==> config.mk <==
export PLATFORM = asap7
export DESIGN_NAME = led_serial_rx
export DESIGN_NICKNAME = d
export VERILOG_FILES = /design/src/rtl/led_serial_rx.sv
export SDC_FILE = /design/constraint.sdc
export NUM_CORES = 1
export LEC_CHECK = 0
export BUFFER_PORTS_ARGS = -buffer_cell BUFx2_ASAP7_75t_R
export CAP_MARGIN = 0
export CORE_MARGIN = 2
export CORE_UTILIZATION = 55
export CORNER = TC
export CTS_BUF_LIST = BUFx8_ASAP7_75t_R
export DETAILED_ROUTE_END_ITERATION = 16
export PLACE_DENSITY = 0.76
export SLEW_MARGIN = 20
export SYNTH_ARGS = -nofsm -noshare
export SYNTH_HDL_FRONTEND = slang
export SYNTH_SLANG_ARGS = --single-unit
==> constraint.sdc <==
# times in ps, capacitances in fF
create_clock -name clk -period 440 [get_ports clk]
set_input_delay 110 -clock clk [delete_from_list [all_inputs] [get_ports clk]]
set_output_delay 110 -clock clk [all_outputs]
set_load 1 [all_outputs]
==> src/rtl/led_serial_rx.sv <==
// Receiving end of the LED shift-chain: synchronizes the serial lines, deserializes WIDTH bits MSB first
// and presents a latched word with frame/error strobes. Define LED_RX_INVERT_EN to complement each sampled bit.
module led_serial_rx #(
  parameter int WIDTH    = 16,
  parameter int IDLE_CYC = 64
) (
  input  logic             clk,
  input  logic             reset,
  input  logic             ser_do,
  input  logic             ser_clk,
  input  logic             ser_clr,
  input  logic             ser_pen,
  output logic [WIDTH-1:0] led,
  output logic             frame_valid,
  output logic             frame_err,
  output logic             busy
);

  localparam int CNT_W = $clog2(WIDTH + 1);
  localparam int IDL_W = $clog2(IDLE_CYC + 1);
  localparam logic [CNT_W-1:0] CNT_MAX  = CNT_W'(WIDTH);
  localparam logic [IDL_W-1:0] IDLE_MAX = IDL_W'(IDLE_CYC);

  typedef enum logic [1:0] {
    S_IDLE,
    S_RECV,
    S_DONE,
    S_HOLD
  } state_t;

  // Line polarity: the driver may send complemented data (LED on = line low).
  function automatic logic sample_bit(input logic line);
`ifdef LED_RX_INVERT_EN
    return ~line;
`else
    return line;
`endif
  endfunction

  // Stage p0/p1: two-flop synchronizers; p2 holds the previous synchronized serial clock.
  logic ser_do_p0, ser_do_p1;
  logic ser_clk_p0, ser_clk_p1, ser_clk_p2;
  logic ser_clr_p0, ser_clr_p1;
  logic ser_pen_p0, ser_pen_p1;

  always_ff @(posedge clk or negedge reset) begin
    if (!reset) begin
      ser_do_p0  <= 1'b0;
      ser_do_p1  <= 1'b0;
      ser_clk_p0 <= 1'b0;
      ser_clk_p1 <= 1'b0;
      ser_clk_p2 <= 1'b0;
      ser_clr_p0 <= 1'b0;
      ser_clr_p1 <= 1'b0;
      ser_pen_p0 <= 1'b0;
      ser_pen_p1 <= 1'b0;
    end else begin
      ser_do_p0  <= ser_do;
      ser_do_p1  <= ser_do_p0;
      ser_clk_p0 <= ser_clk;
      ser_clk_p1 <= ser_clk_p0;
      ser_clk_p2 <= ser_clk_p1;
      ser_clr_p0 <= ser_clr;
      ser_clr_p1 <= ser_clr_p0;
      ser_pen_p0 <= ser_pen;
      ser_pen_p1 <= ser_pen_p0;
    end
  end

  // Edges seen while the chain is held in clear are discarded outright.
  logic clr_act, edge_p2, bit_p2;
  assign clr_act = ~ser_clr_p1;
  assign edge_p2 = ser_clk_p1 & ~ser_clk_p2 & ~clr_act;
  assign bit_p2  = sample_bit(ser_do_p1);

  logic [IDL_W-1:0] idle_cnt;
  logic             idle_to;
  assign idle_to = (idle_cnt == IDLE_MAX);

  always_ff @(posedge clk or negedge reset) begin
    if (!reset) begin
      idle_cnt <= '0;
    end else if (edge_p2) begin
      idle_cnt <= '0;
    end else if (!idle_to) begin
      idle_cnt <= idle_cnt + IDL_W'(1);
    end
  end

  // Stage p3: frame state machine and output registers.
  state_t           state, state_nx;
  logic [WIDTH-1:0] sh, sh_nx;
  logic [CNT_W-1:0] cnt, cnt_nx;
  logic             exc, exc_nx;
  logic [WIDTH-1:0] led_nx;
  logic             fv_nx, fe_nx;

  always_ff @(posedge clk or negedge reset) begin
    if (!reset) begin
      state       <= S_IDLE;
      sh          <= '0;
      cnt         <= '0;
      exc         <= 1'b0;
      led         <= '0;
      frame_valid <= 1'b0;
      frame_err   <= 1'b0;
      busy        <= 1'b0;
    end else begin
      state       <= state_nx;
      sh          <= sh_nx;
      cnt         <= cnt_nx;
      exc         <= exc_nx;
      led         <= led_nx;
      frame_valid <= fv_nx;
      frame_err   <= fe_nx;
      busy        <= (state_nx != S_IDLE);
    end
  end

  always_comb begin
    state_nx = state;
    sh_nx    = sh;
    cnt_nx   = cnt;
    exc_nx   = exc;
    led_nx   = led;
    fv_nx    = 1'b0;
    fe_nx    = 1'b0;
    if (clr_act) begin
      state_nx = S_IDLE;
      sh_nx    = '0;
      cnt_nx   = '0;
      exc_nx   = 1'b0;
    end else begin
      case (state)
        S_IDLE: begin
          if (edge_p2) begin
            sh_nx    = {{(WIDTH-1){1'b0}}, bit_p2};
            cnt_nx   = CNT_W'(1);
            exc_nx   = 1'b0;
            state_nx = S_RECV;
          end
        end
        S_RECV: begin
          if (edge_p2) begin
            sh_nx  = {sh[WIDTH-2:0], bit_p2};
            cnt_nx = cnt + CNT_W'(1);
            if ((cnt + CNT_W'(1)) == CNT_MAX) begin
              state_nx = S_DONE;
            end
          end else if (idle_to) begin
            fe_nx    = 1'b1;
            cnt_nx   = '0;
            state_nx = S_IDLE;
          end
        end
        S_DONE: begin
          if (ser_pen_p1) begin
            led_nx = sh;
          end
          fv_nx    = 1'b1;
          state_nx = S_HOLD;
          if (edge_p2) begin
            exc_nx = 1'b1;
            if (cnt != CNT_MAX) begin
              cnt_nx = cnt + CNT_W'(1);
            end
          end
        end
        S_HOLD: begin
          if (edge_p2) begin
            exc_nx = 1'b1;
            if (cnt != CNT_MAX) begin
              cnt_nx = cnt + CNT_W'(1);
            end
          end else if (idle_to) begin
            fe_nx    = exc;
            cnt_nx   = '0;
            exc_nx   = 1'b0;
            state_nx = S_IDLE;
          end
        end
        default: begin
          state_nx = S_IDLE;
        end
      endcase
    end
  end

endmodule

=== Yosys cells after proc, flatten, opt, wreduce, memory -nomap -nowiden ===
Index checks and enable logic that the tools add are counted.
Widths: inputs -> output; s select.

* Bits in registers: 59
* Input port bits: 6
* Logic and storage cells: 77

* Add/subtract/negate cells: 2
* Equal/unequal tests: 13
* Muxes and demuxes: 35
* Bitwise logic cells: 3
* Reductions and logical operators: 6

{| class="wikitable"
|+ Operators with widths
! cell !! number
|-
| $mux 16 || 3
|-
| $mux 5 || 7
|-
| $pmux 16 s2 || 1
|-
| $pmux 5 s4 || 1
|-
| $mux 7 || 2
|-
| $mux 1 || 12
|-
| $mux 2 || 6
|-
| $ne 3x3->1 const B || 3
|-
| $pmux 2 s4 || 1
|-
| $add 7x1->7 const B || 1
|-
| $eq 7x7->1 const B || 1
|-
| $reduce_and 3->1 || 2
|-
| $add 5x1->5 const B || 1
|-
| $eq 5x5->1 const B || 1
|-
| $ne 5x5->1 const B || 1
|-
| $eq 2x2->1 const B || 2
|-
| $ne 4x1->1 const B || 1
|-
| $ne 4x4->1 const B || 1
|-
| $reduce_and 4->1 || 1
|-
| $ne 3x1->1 const B || 1
|-
| $pmux 1 s3 || 1
|-
| $and 1x1->1 || 2
|-
| $eq 2x1->1 const B || 1
|-
| $logic_not 2->1 || 1
|-
| 5 further kinds || 5
|}

=== Logic depth before layout (Yosys ltp) ===
Gate-level depths: netlist of run 1.

* Depth after elaboration: 7
* Mapped depth: 6
* Gate-level depth less buffers: 4

=== Worst setup path before layout of run 1 ===
OpenSTA, ideal clock, no wires.

* Path type: register to register
* Start: reg ser_clk_p2
* End: reg cnt[3]
* Library setup time: 28.1 ps
* Data arrival time: 211.9 ps
* Required time: 411.9 ps
* Path slack: 200.0 ps
* Cell stages (with the launch flop): 6
* Path buffers: 1
* Clock period less this slack: 240.0 ps
* Cells stage by stage: DFFASRHQNx1 -> INVx1 -> OR3x1 -> BUFx3 -> OR4x1 -> AOI22x1

* Word-level cells in the longest chain between the ends: 6

{| class="wikitable"
|+ Ends and longest elaborated chain
! item !! line !! RTL
|-
| from (decl) || 42 || <nowiki>logic ser_clk_p0, ser_clk_p1, ser_clk_p2;</nowiki>
|-
| from (signal assigned) || 62 || <nowiki>ser_clk_p2 <= ser_clk_p1;</nowiki>
|-
| $not 1->1 (*) || 73 || <nowiki>assign edge_p2 = ser_clk_p1 & ~ser_clk_p2 & ~clr_act;</nowiki>
|-
| $and 1x1->1 (*) (2 in a row) || 73 ||
|-
| $mux 5, on equally long branches || 170, 144 ||
|-
| $pmux 5 s4 || 134 || <nowiki>case (state)</nowiki>
|-
| $mux 5 || 128 || <nowiki>if (clr_act) begin</nowiki>
|-
| to (signal assigned) || 111 || <nowiki>cnt <= cnt_nx;</nowiki>
|-
| to (decl) || 93 || <nowiki>logic [CNT_W-1:0] cnt, cnt_nx;</nowiki>
|}

Mark *: on every way between the ends. The rest lies on a longest branch, timed or not.
A chain may end at the register's enable or synchronous reset.

=== Worst setup path after layout of run 1 ===
* Start: reg ser_clr_p1
* End: reg led[9]

* Word-level cells in the longest chain between the ends: 1

{| class="wikitable"
|+ Ends and longest elaborated chain
! item !! line !! RTL
|-
| from (decl) || 43 || <nowiki>logic ser_clr_p0, ser_clr_p1;</nowiki>
|-
| from (signal assigned) || 64 || <nowiki>ser_clr_p1 <= ser_clr_p0;</nowiki>
|-
| $reduce_and 3->1 (no source line) || -- ||
|-
| to (signal assigned) || 113 || <nowiki>led <= led_nx;</nowiki>
|-
| to (decl) || 13 || <nowiki>output logic [WIDTH-1:0] led,</nowiki>
|}

Every way passes these cells.

==> results of run 1 <==
-- Yosys cell counts (4+ instances only) --
cell | n | area, sq um
AND3x1 | 9 | 0.7873
NAND2x1 | 27 | 2.362
OA21x2 | 18 | 1.837
OR3x1 | 21 | 1.837
OR2x2 | 4 | 0.3499
BUFx2 | 4 | 0.2916
OAI21x1 | 18 | 2.100
BUFx3 | 5 | 0.4374
NOR2x1 | 5 | 0.4374
AOI21x1 | 6 | 0.6998
INVx1 | 36 | 1.575
DFFASRHQNx1 | 59 | 22.37
AO21x1 | 5 | 0.4374
-- cell usage in the layout, fill, tap and decap left out, types with 2 or more instances in the layout --
cell / synthesis / final
OA21x2: 18 / 18
NOR2x1: 5 / 5
AND3x1: 9 / 9
OR3x1: 21 / 21
INVx1: 36 / 37
OAI21x1: 18 / 18
AND5x1: 3 / 3
INVx2: 2 / 7
TIEHIx1: 1 / 59
AO221x1: 3 / 3
OA211x2: 3 / 3
AND2x2: 3 / 3
AO21x1: 5 / 5
AOI21x1: 6 / 6
BUFx2: 4 / 24
BUFx8: 0 / 9
AO32x1: 3 / 3
NAND2x1: 27 / 27
OR2x2: 4 / 4
OR5x2: 2 / 2
DFFASRHQNx1: 59 / 59
OR4x1: 2 / 2
AOI22x1: 2 / 2
-- worst paths after layout --
path                                      start                      end  slack [ps]
max                        ser_clr_p1$_DFF_PN0_       led[9]$_DFFE_PN0P_         147
min                         ser_do_p0$_DFF_PN0_         bit_p2$_DFF_PN0_          47
max reg2reg                ser_clr_p1$_DFF_PN0_       led[9]$_DFFE_PN0P_         147
min reg2reg                 ser_do_p0$_DFF_PN0_         bit_p2$_DFF_PN0_          47
max in group asynchronous                 reset      led[14]$_DFFE_PN0P_         278
min in group asynchronous                 reset  idle_cnt[4]$_DFFE_PN0P_          65
-- where the power goes --
group	internal [uW]	switching, uW	total, uW	leakage, uW
combinational	18.0	21.1	39.2	0.0211
sequential	110	12.9	123	0.00884
clock	73.3	59.9	133	0.00253
total	202	94.0	296	0.0324
-- logic make-up after synthesis --
group,count (synthesis),share of synthesized area
AND/OR/NAND/NOR,78,0.1787
AO/OA/AOI/OAI,61,0.1787
XOR/XNOR,1,0.004053
other,1,0.001105
flip-flops,59,0.5652
buffers and inverters,50,0.07222
-- worst register-to-register path, delay by kind of cell, from the launching register on --
kind	cells	stage delay [ps]
buffers and inverters	2	68
flip-flops	1	55
AO/OA/AOI/OAI	1	54
AND/OR/NAND/NOR	1	99
-- state kept, by name, summed over array words and instances (netlist names), 2 cells and up --
| name | count |
|---|---|
| cnt | 5 |
| led | 16 |
| idle_cnt | 7 |
| sh | 16 |
| state | 2 |
-- routing by layer --
layer	track usage	vias to the layer above	wire, microns
M3	0.09685	142	304
M6	0	0	0
M4	0.02499	21	64
M7	0	-	0
M2	0.1137	1337	236
M5	0.01520	0	15
M1	-	946	-
-- through the flow --
step / power, uW / std cells / hold slack [ps] / util / setup WS [ps]
after floorplan: 157.2 / 308 / 46.63 / - / 200.0
after global placement: 161.5 / 381 / 47.19 / 0.6526 / 153.6
after detailed placement: 162.4 / 381 / 47.45 / 0.6526 / 149.5
after CTS: 294.4 / 397 / 47.16 / 0.6818 / 149.3
after global routing: 306.3 / 399 / 48.32 / 0.6904 / 140.7
final: 295.6 / 399 / 47.19 / 0.6904 / 147.0
-- cell type report --
cell class,count,area [sq um]
Multi-Input combinational cell,140,14.30
Inverter,38,1.691
Tie cell,59,2.581
Clock buffer,9,1.575
Sequential cell,59,22.37
Fill cell,359,21.13
Clock inverter,7,0.4228
Tap cell,60,1.750
Timing Repair Buffer,27,2.420
==> flow_metrics.py, run 1 <==
metrics = {
    "outcome": {
        "status": "completed",
    },
    "die": {
        "core.rowCount": 30,
        "pin_count": 25,
        "start_util": 0.5799,
        "core_sq_um": 68.23,
        "fp.dieH_microns": 12.48,
        "dieArea_sq_um": 155.8,
        "fp.dieW_microns": 12.48,
    },
    "worst_setup_path": {
        "cp_num_buf_inv": 2,
        "r2r_cells": 4,
        "cp_cell_sequence": "BUFx3 > INVx1 > AND4x2 > OA21x2",
        "critPathMaxFanout": 32,
        "slowest_delay_ps": 98,
        "path_depth": 4,
        "worstSetupEndpointType": "flip-flop",
        "cp.required_ps": 474,
        "cp-start-kind": "flip-flop",
        "worstPathArrival_ps": 327,
        "cp_slowest_cell": "AND4x2",
        "critical_path_class": "flip-flop to flip-flop",
        "cp_top_family": "simple AND/OR/NAND/NOR gates",
    },
    "clock_network": {
        "clk_latency_ps": 52,
        "path_clk_slew_ps": 14,
        "cts_setup_buffers": 0,
        "root_buffer": "BUFx8",
        "clockBufferDepth": 2,
        "cts_buffers": 9,
        "ctsResizeCount": 0,
        "cts.sinks": 59,
        "h-tree-depth": 3,
        "holdBufCountCts": 0,
        "cts_tree": "built",
    },
    "finish": {
        "antenna_cells": 0,
        "final_nets": 340,
        "final_area_sq_um": 47.11,
        "area_delta_synth_final_pct": 19.05,
        "layout-drive-gt1-share": 0.2301,
    },
    "logic_synthesis": {
        "synth-seq-area-share": 0.5652,
        "netlist_area_sq_um": 39.57,
        "async_flop_share": 1.000,
        "synth_cell_types": 30,
        "syn_inst": 250,
        "synth_ff_type": "DFFASRHQNx1",
        "syn_avg_cell_area_sq_um": 0.1583,
        "synth_warnings": 1,
        "ys_seq_elements": 59,
    },
    "grt": {
        "gr-total-overflow": 0,
        "grt_pass1_vias": 2171,
        "grt_pass1_wl_mm": 1.023,
        "grtUsageTotal": 0.05105,
        "grt_max_degree": 60,
    },
    "timing": {
        "rsz0062_at_grt": "no",
        "fin_skew_ps": 3.315,
        "setup_tns_ps": 0,
        "finalCritPeriodShare": 0.6659,
        "hold_violations": 0,
        "period_minus_slack_ps": 293.0,
        "fmax_mhz": 3413,
        "worst_pin_slew_ps": 147.6,
        "slew_headroom": 0.5387,
        "setup_viol_count_final": 0,
        "finalMaxSlewViolations": 0,
    },
    "route": {
        "drc_errors": 0,
        "wl_microns": 621,
        "vias": 2446,
        "routedWlPerCell_microns": 1.556,
        "vias_per_cell": 6.130,
        "first_iter_violations": 87,
        "route.antenna.remaining_nets": 0,
        "dr.pass1.iters": 4,
    },
    "flow_run": {
        "max_cap_viol_count": 0,
    },
    "power": {
        "leakage_uw": 0.03243,
        "power_density_mw_per_mm2": 6276,
        "irDropWorstVdd_mv": 1.839,
    },
    "hold_path": {
        "whs_path_depth": 1,
        "hold_class": "flip-flop to flip-flop",
    },
    "placed_design": {
        "dpl.hpwl_microns": 437.6,
        "gp_congestion": 0.5442,
        "io_buffers": 24,
        "dpl_cell_area_sq_um": 44.53,
    },
}
Power figures use the tool's default switching activity.
==> run 2: changes to the inputs <==
PLACE_DENSITY = 0.79   (was 0.76)
clock period = 240 ps   (was 440 ps; I/O delays follow)
==> run 2 against run 1 <==
Net effect:
- clock power grew 87%
- power increased by 86%
- combinational power rose by 93%
- cell area increased by 1.7%
- maximum frequency rose by 26%
- critical endpoint is now sh[3]$_DFFE_PN0P_
- largest cell class unchanged
- highest routed layer unchanged
==> flow_metrics.py, run 2 (synthesized netlist as in run 1, its figures left out) <==
metrics = {
    "timing": {
        "fmax_mhz": 4285,
        "fin_skew_ps": 2.650,
        "setup_viol_count_final": 0,
        "rsz0062_at_grt": "no",
        "slew_headroom": 0.6560,
        "period_minus_slack_ps": 233.4,
        "finalCritPeriodShare": 0.9724,
        "hold_violations": 0,
        "finalMaxSlewViolations": 0,
        "layout_setup_ws_ps": 6.625,
        "worst_pin_slew_ps": 110.1,
        "setup_tns_ps": 0,
    },
    "clock_network": {
        "cts.sinks": 59,
        "ctsResizeCount": 0,
        "cts_setup_buffers": 0,
        "path_clk_slew_ps": 13,
        "clockBufferDepth": 2,
        "cts_buffers": 9,
        "cts_tree": "built",
        "clk_latency_ps": 52,
        "root_buffer": "BUFx8",
        "holdBufCountCts": 0,
        "h-tree-depth": 3,
    },
    "route": {
        "vias": 2580,
        "drc_errors": 0,
        "first_iter_violations": 114,
        "route.antenna.remaining_nets": 0,
        "routedWlPerCell_microns": 1.560,
        "dr.pass1.iters": 3,
        "vias_per_cell": 6.308,
        "wl_microns": 638,
    },
    "finish": {
        "top_regs": "led: 16 flops, sh: 16 flops, idle_cnt: 7 flops",
        "area_delta_synth_final_pct": 21.11,
        "final_nets": 352,
        "multi_input_area_sq_um": 14.30,
        "antenna_cells": 0,
        "seqCellArea_sq_um": 22.37,
        "mostFrequentLayoutCells": "59 x DFFASRHQNx1, 59 x TIEHIx1, 36 x INVx1",
        "fillers": 345,
        "stdcell_count": 409,
        "layout-drive-gt1-share": 0.2550,
    },
    "outcome": {
        "status": "completed",
    },
    "worst_setup_path": {
        "cp-start-kind": "flip-flop",
        "critical_path_class": "flip-flop to flip-flop",
        "cp.required_ps": 271,
        "critPathMaxFanout": 15,
        "worstPathArrival_ps": 265,
        "worstSetupEndpointType": "flip-flop",
    },
    "grt": {
        "grt_pass1_wl_mm": 1.063,
        "grtUsageTotal": 0.05353,
        "grt_pass1_vias": 2316,
        "gr-total-overflow": 0,
        "grt_max_degree": 30,
    },
    "die": {
        "fp.dieW_microns": 12.48,
        "fp.dieH_microns": 12.48,
        "dieArea_sq_um": 155.8,
        "core_sq_um": 68.23,
        "pin_count": 25,
        "start_util": 0.5799,
        "core.rowCount": 30,
    },
    "flow_run": {
        "max_cap_viol_count": 0,
    },
    "placed_design": {
        "place_ws_ps": 9.636,
        "io_buffers": 24,
        "place_inst": 395,
        "gp_congestion": 0.5357,
        "dpl.hpwl_microns": 473.9,
    },
    "power": {
        "power_density_mw_per_mm2": 11460,
        "leakage_uw": 0.03408,
        "irDropWorstVdd_mv": 3.395,
    },
    "hold_path": {
        "hold_class": "input pin to flip-flop",
    },
}
run 2: cell count changes in the layout (fill, tap and decap cells not counted), sizes merged:
cell	delta
INV	-3
BUF	+13
run 2: routing by layer:
metal,GRT usage,wire [microns]
M5,0.01840,20
M6,0,0
M4,0.02681,64
M7,0,0
M2,0.1167,237
M3,0.1014,315
run 2: cell type report:
cell class              count  area share
clock inverters             4    0.004868
multi-input cells         140      0.2984
well taps                  60     0.03651
clock buffers              10     0.03651
inverters                  38     0.03559
flip-flops and latches     59      0.4667
tie cells                  59     0.05385
repair buffers             39     0.06754
run 2: critical path, cell delays in order, from the launching register on:
cell         delay [ps]
DFFASRHQNx1          65
BUFx3                29
NOR2x1               18
NAND2x1              43
OR3x1                43
OAI21x1              10
run 2: final timing paths:
| check | from | slack (ps) | depth (start not counted) | end |
|---|---|---|---|---|
| max | ser_clr_p1$_DFF_PN0_ | 7 | 5 | sh[3]$_DFFE_PN0P_ |
| min | ser_clk | 9 | 1 | ser_clk_p0$_DFF_PN0_ |
| max reg2reg | ser_clr_p1$_DFF_PN0_ | 7 | 5 | sh[3]$_DFFE_PN0P_ |
| min reg2reg | ser_clk_p0$_DFF_PN0_ | 47 | 1 | ser_clk_p1$_DFF_PN0_ |
| max in group asynchronous | reset | 157 | 2 | ser_pen_p0$_DFF_PN0_ |
| min in group asynchronous | reset | 13 | 1 | led[10]$_DFFE_PN0P_ |
run 2: per-stage QoR:
step                cell area (sq um)    util  power (uW)  hold slack (ps)
global placement                45.94  0.6733       301.0            46.72
floorplan                       42.12       -       288.2            38.84
CTS                             47.92  0.7024       549.9            8.207
detailed placement              45.94  0.6733       302.8            47.32
global route                    47.92  0.7024       567.1            6.294
finish                          47.92  0.7024       549.4            9.015
run 2: report_power, final:
part / leakage (uW) / switching (uW) / internal (uW)
Clock: 0.00259 / 105 / 145
Combinational: 0.0226 / 40.7 / 34.8
Sequential: 0.00884 / 22.3 / 202
==> run 3: changes to the inputs <==
PLACE_DENSITY = 0.76   (was 0.79)
clock period = 261 ps   (was 240 ps; I/O delays follow)
==> run 3 against run 2 <==
Net effect:
- clock skew about the same
- utilization down 0.56 points
- clock power down 3%
- hold slack better by 6.0 ps
- critical endpoint is now led[6]$_DFFE_PN0P_
- cell area down 0.79%
- non-clock buffer count down 6
- setup slack better by 6.9 ps
- first-iteration DRC count up 13%
- sequential share of layout area up 0.37 points
- largest cell class unchanged
==> flow_metrics.py, run 3 (synthesized netlist as in run 1, its figures left out) <==
metrics = {
    "grt": {
        "grt_max_degree": 60,
        "grt_pass1_vias": 2331,
        "grt_pass1_wl_mm": 1.047,
        "grtUsageTotal": 0.05262,
        "gr-total-overflow": 0,
    },
    "route": {
        "first_iter_violations": 129,
        "drc_errors": 0,
        "routedWlPerCell_microns": 1.547,
        "vias": 2512,
        "route.antenna.remaining_nets": 0,
        "wl_microns": 625,
        "vias_per_cell": 6.218,
        "dr.pass1.iters": 2,
    },
    "timing": {
        "setup_viol_count_final": 0,
        "finalCritPeriodShare": 0.9482,
        "finalMaxSlewViolations": 0,
        "holdWs_ps": 15.02,
        "fin_skew_ps": 2.607,
        "rsz0062_at_grt": "no",
        "period_minus_slack_ps": 247.5,
        "fmax_mhz": 4041,
        "worst_pin_slew_ps": 103.0,
        "slew_headroom": 0.6781,
        "hold_violations": 0,
        "setup_tns_ps": 0,
    },
    "worst_setup_path": {
        "r2r_cells": 4,
        "cp_slowest_cell": "DFFASRHQNx1",
        "worstSetupEndpointType": "flip-flop",
        "cp_num_buf_inv": 2,
        "cp-start-kind": "flip-flop",
        "cp.required_ps": 295,
        "cp_cell_sequence": "INVx2 > AND4x2 > BUFx6f > OA21x2",
        "path_depth": 4,
        "worstPathArrival_ps": 281,
        "critPathMaxFanout": 32,
        "critical_path_class": "flip-flop to flip-flop",
        "cp_top_family": "flip-flops",
        "slowest_delay_ps": 90,
    },
    "clock_network": {
        "path_clk_slew_ps": 13,
        "cts.sinks": 59,
        "cts_buffers": 9,
        "cts_setup_buffers": 0,
        "holdBufCountCts": 0,
        "ctsResizeCount": 0,
        "h-tree-depth": 3,
        "clk_latency_ps": 52,
        "cts_tree": "built",
        "clockBufferDepth": 2,
        "root_buffer": "BUFx8",
    },
    "die": {
        "start_util": 0.5799,
        "core.rowCount": 30,
        "fp.dieH_microns": 12.48,
        "pin_count": 25,
        "core_sq_um": 68.23,
        "fp.dieW_microns": 12.48,
        "dieArea_sq_um": 155.8,
    },
    "power": {
        "power_density_mw_per_mm2": 10850,
        "power_frac_comb": 0.128,
        "irDropWorstVdd_mv": 3.234,
        "switching_share": 0.2994,
        "leakage_uw": 0.03347,
        "p_seq_frac": 0.402,
        "power.switching_uw": 154.5,
        "p_int_uw": 361.4,
        "pwr-share-clk": 0.470,
    },
    "placed_design": {
        "dpl.hpwl_microns": 434,
        "gp_congestion": 0.5420,
        "io_buffers": 24,
    },
    "finish": {
        "area_delta_synth_final_pct": 20.16,
        "final_nets": 346,
        "antenna_cells": 0,
        "mostFrequentLayoutCells": "59 x DFFASRHQNx1, 59 x TIEHIx1, 38 x INVx1",
        "top_regs": "led: 16 flops, sh: 16 flops, idle_cnt: 7 flops",
        "layout-drive-gt1-share": 0.2384,
    },
    "outcome": {
        "status": "completed",
    },
    "hold_path": {
        "whs_path_depth": 1,
        "hold_class": "input pin to flip-flop",
    },
    "flow_run": {
        "max_cap_viol_count": 0,
    },
}
[run 3: cell count changes in the layout (fill, tap and decap cells not counted), sizes merged]
cell	previous run	this run
BUF	49	44
[run 3: metal layers]
| layer | part of all wire | routed length, microns | track usage | up-vias |
|---|---|---|---|---|
| M7 | 0 | 0 | 0 | - |
| M6 | 0 | 0 | 0 | 0 |
| M5 | 0.027 | 17 | 0.01947 | 0 |
| M4 | 0.10 | 63 | 0.02473 | 20 |
| M3 | 0.49 | 305 | 0.1018 | 138 |
| M2 | 0.38 | 239 | 0.1125 | 1397 |
| M1 | - | - | - | 957 |
[run 3: path summary, 6_finish.rpt]
kind                                      startpoint                       to  slack (ps)
worst max-delay path              state[1]$_DFF_PN0_       led[6]$_DFFE_PN0P_          14
worst min-delay path                         ser_clk     ser_clk_p0$_DFF_PN0_          15
worst max register to register    state[1]$_DFF_PN0_       led[6]$_DFFE_PN0P_          14
worst min register to register  ser_clk_p0$_DFF_PN0_     ser_clk_p1$_DFF_PN0_          47
max in group asynchronous                      reset       led[0]$_DFFE_PN0P_         191
min in group asynchronous                      reset  idle_cnt[5]$_DFFE_PN0P_          35
[run 3: area by class of cell]
| class | count | area, sq um |
|---|---|---|
| fill | 354 | 20.69 |
| sequential | 59 | 22.37 |
| clock buffer | 11 | 1.925 |
| inverter | 38 | 1.691 |
| multi-input combinational | 140 | 14.30 |
| timing repair buffer | 33 | 2.712 |
| clock inverter | 4 | 0.2187 |
| tap | 60 | 1.750 |
| tie | 59 | 2.581 |
[run 3: worst reg2reg max path: cells and delay by family, from the launching register on]
kind | cells | stage delay, ps
AOI/OAI and AO/OA | 1 | 37
buffers and inverters | 2 | 62
DFF | 1 | 90
and+or+nand+nor | 1 | 41
[run 3: per-stage QoR]
step	setup slack (ps)	util	total power (uW)	instance area, sq um	std cells
after floorplan	20.97	-	264.9	42.11	308
after global placement	19.60	0.6654	274.2	45.40	389
after detailed placement	15.33	0.6654	276.2	45.40	389
after CTS	14.76	0.6968	517.3	47.55	404
after global routing	5.135	0.6968	532.4	47.55	404
final	13.51	0.6968	515.9	47.55	404
[run 3: power groups by stage]
stage	Combinational (uW)	Clock (uW)	Sequential, uW
after floorplan	58.7	0	206
after detailed placement	65.7	0	210
after global routing	69.7	254	208
final	65.9	242	208
after CTS	65.6	245	207
after global placement	64.1	0	210
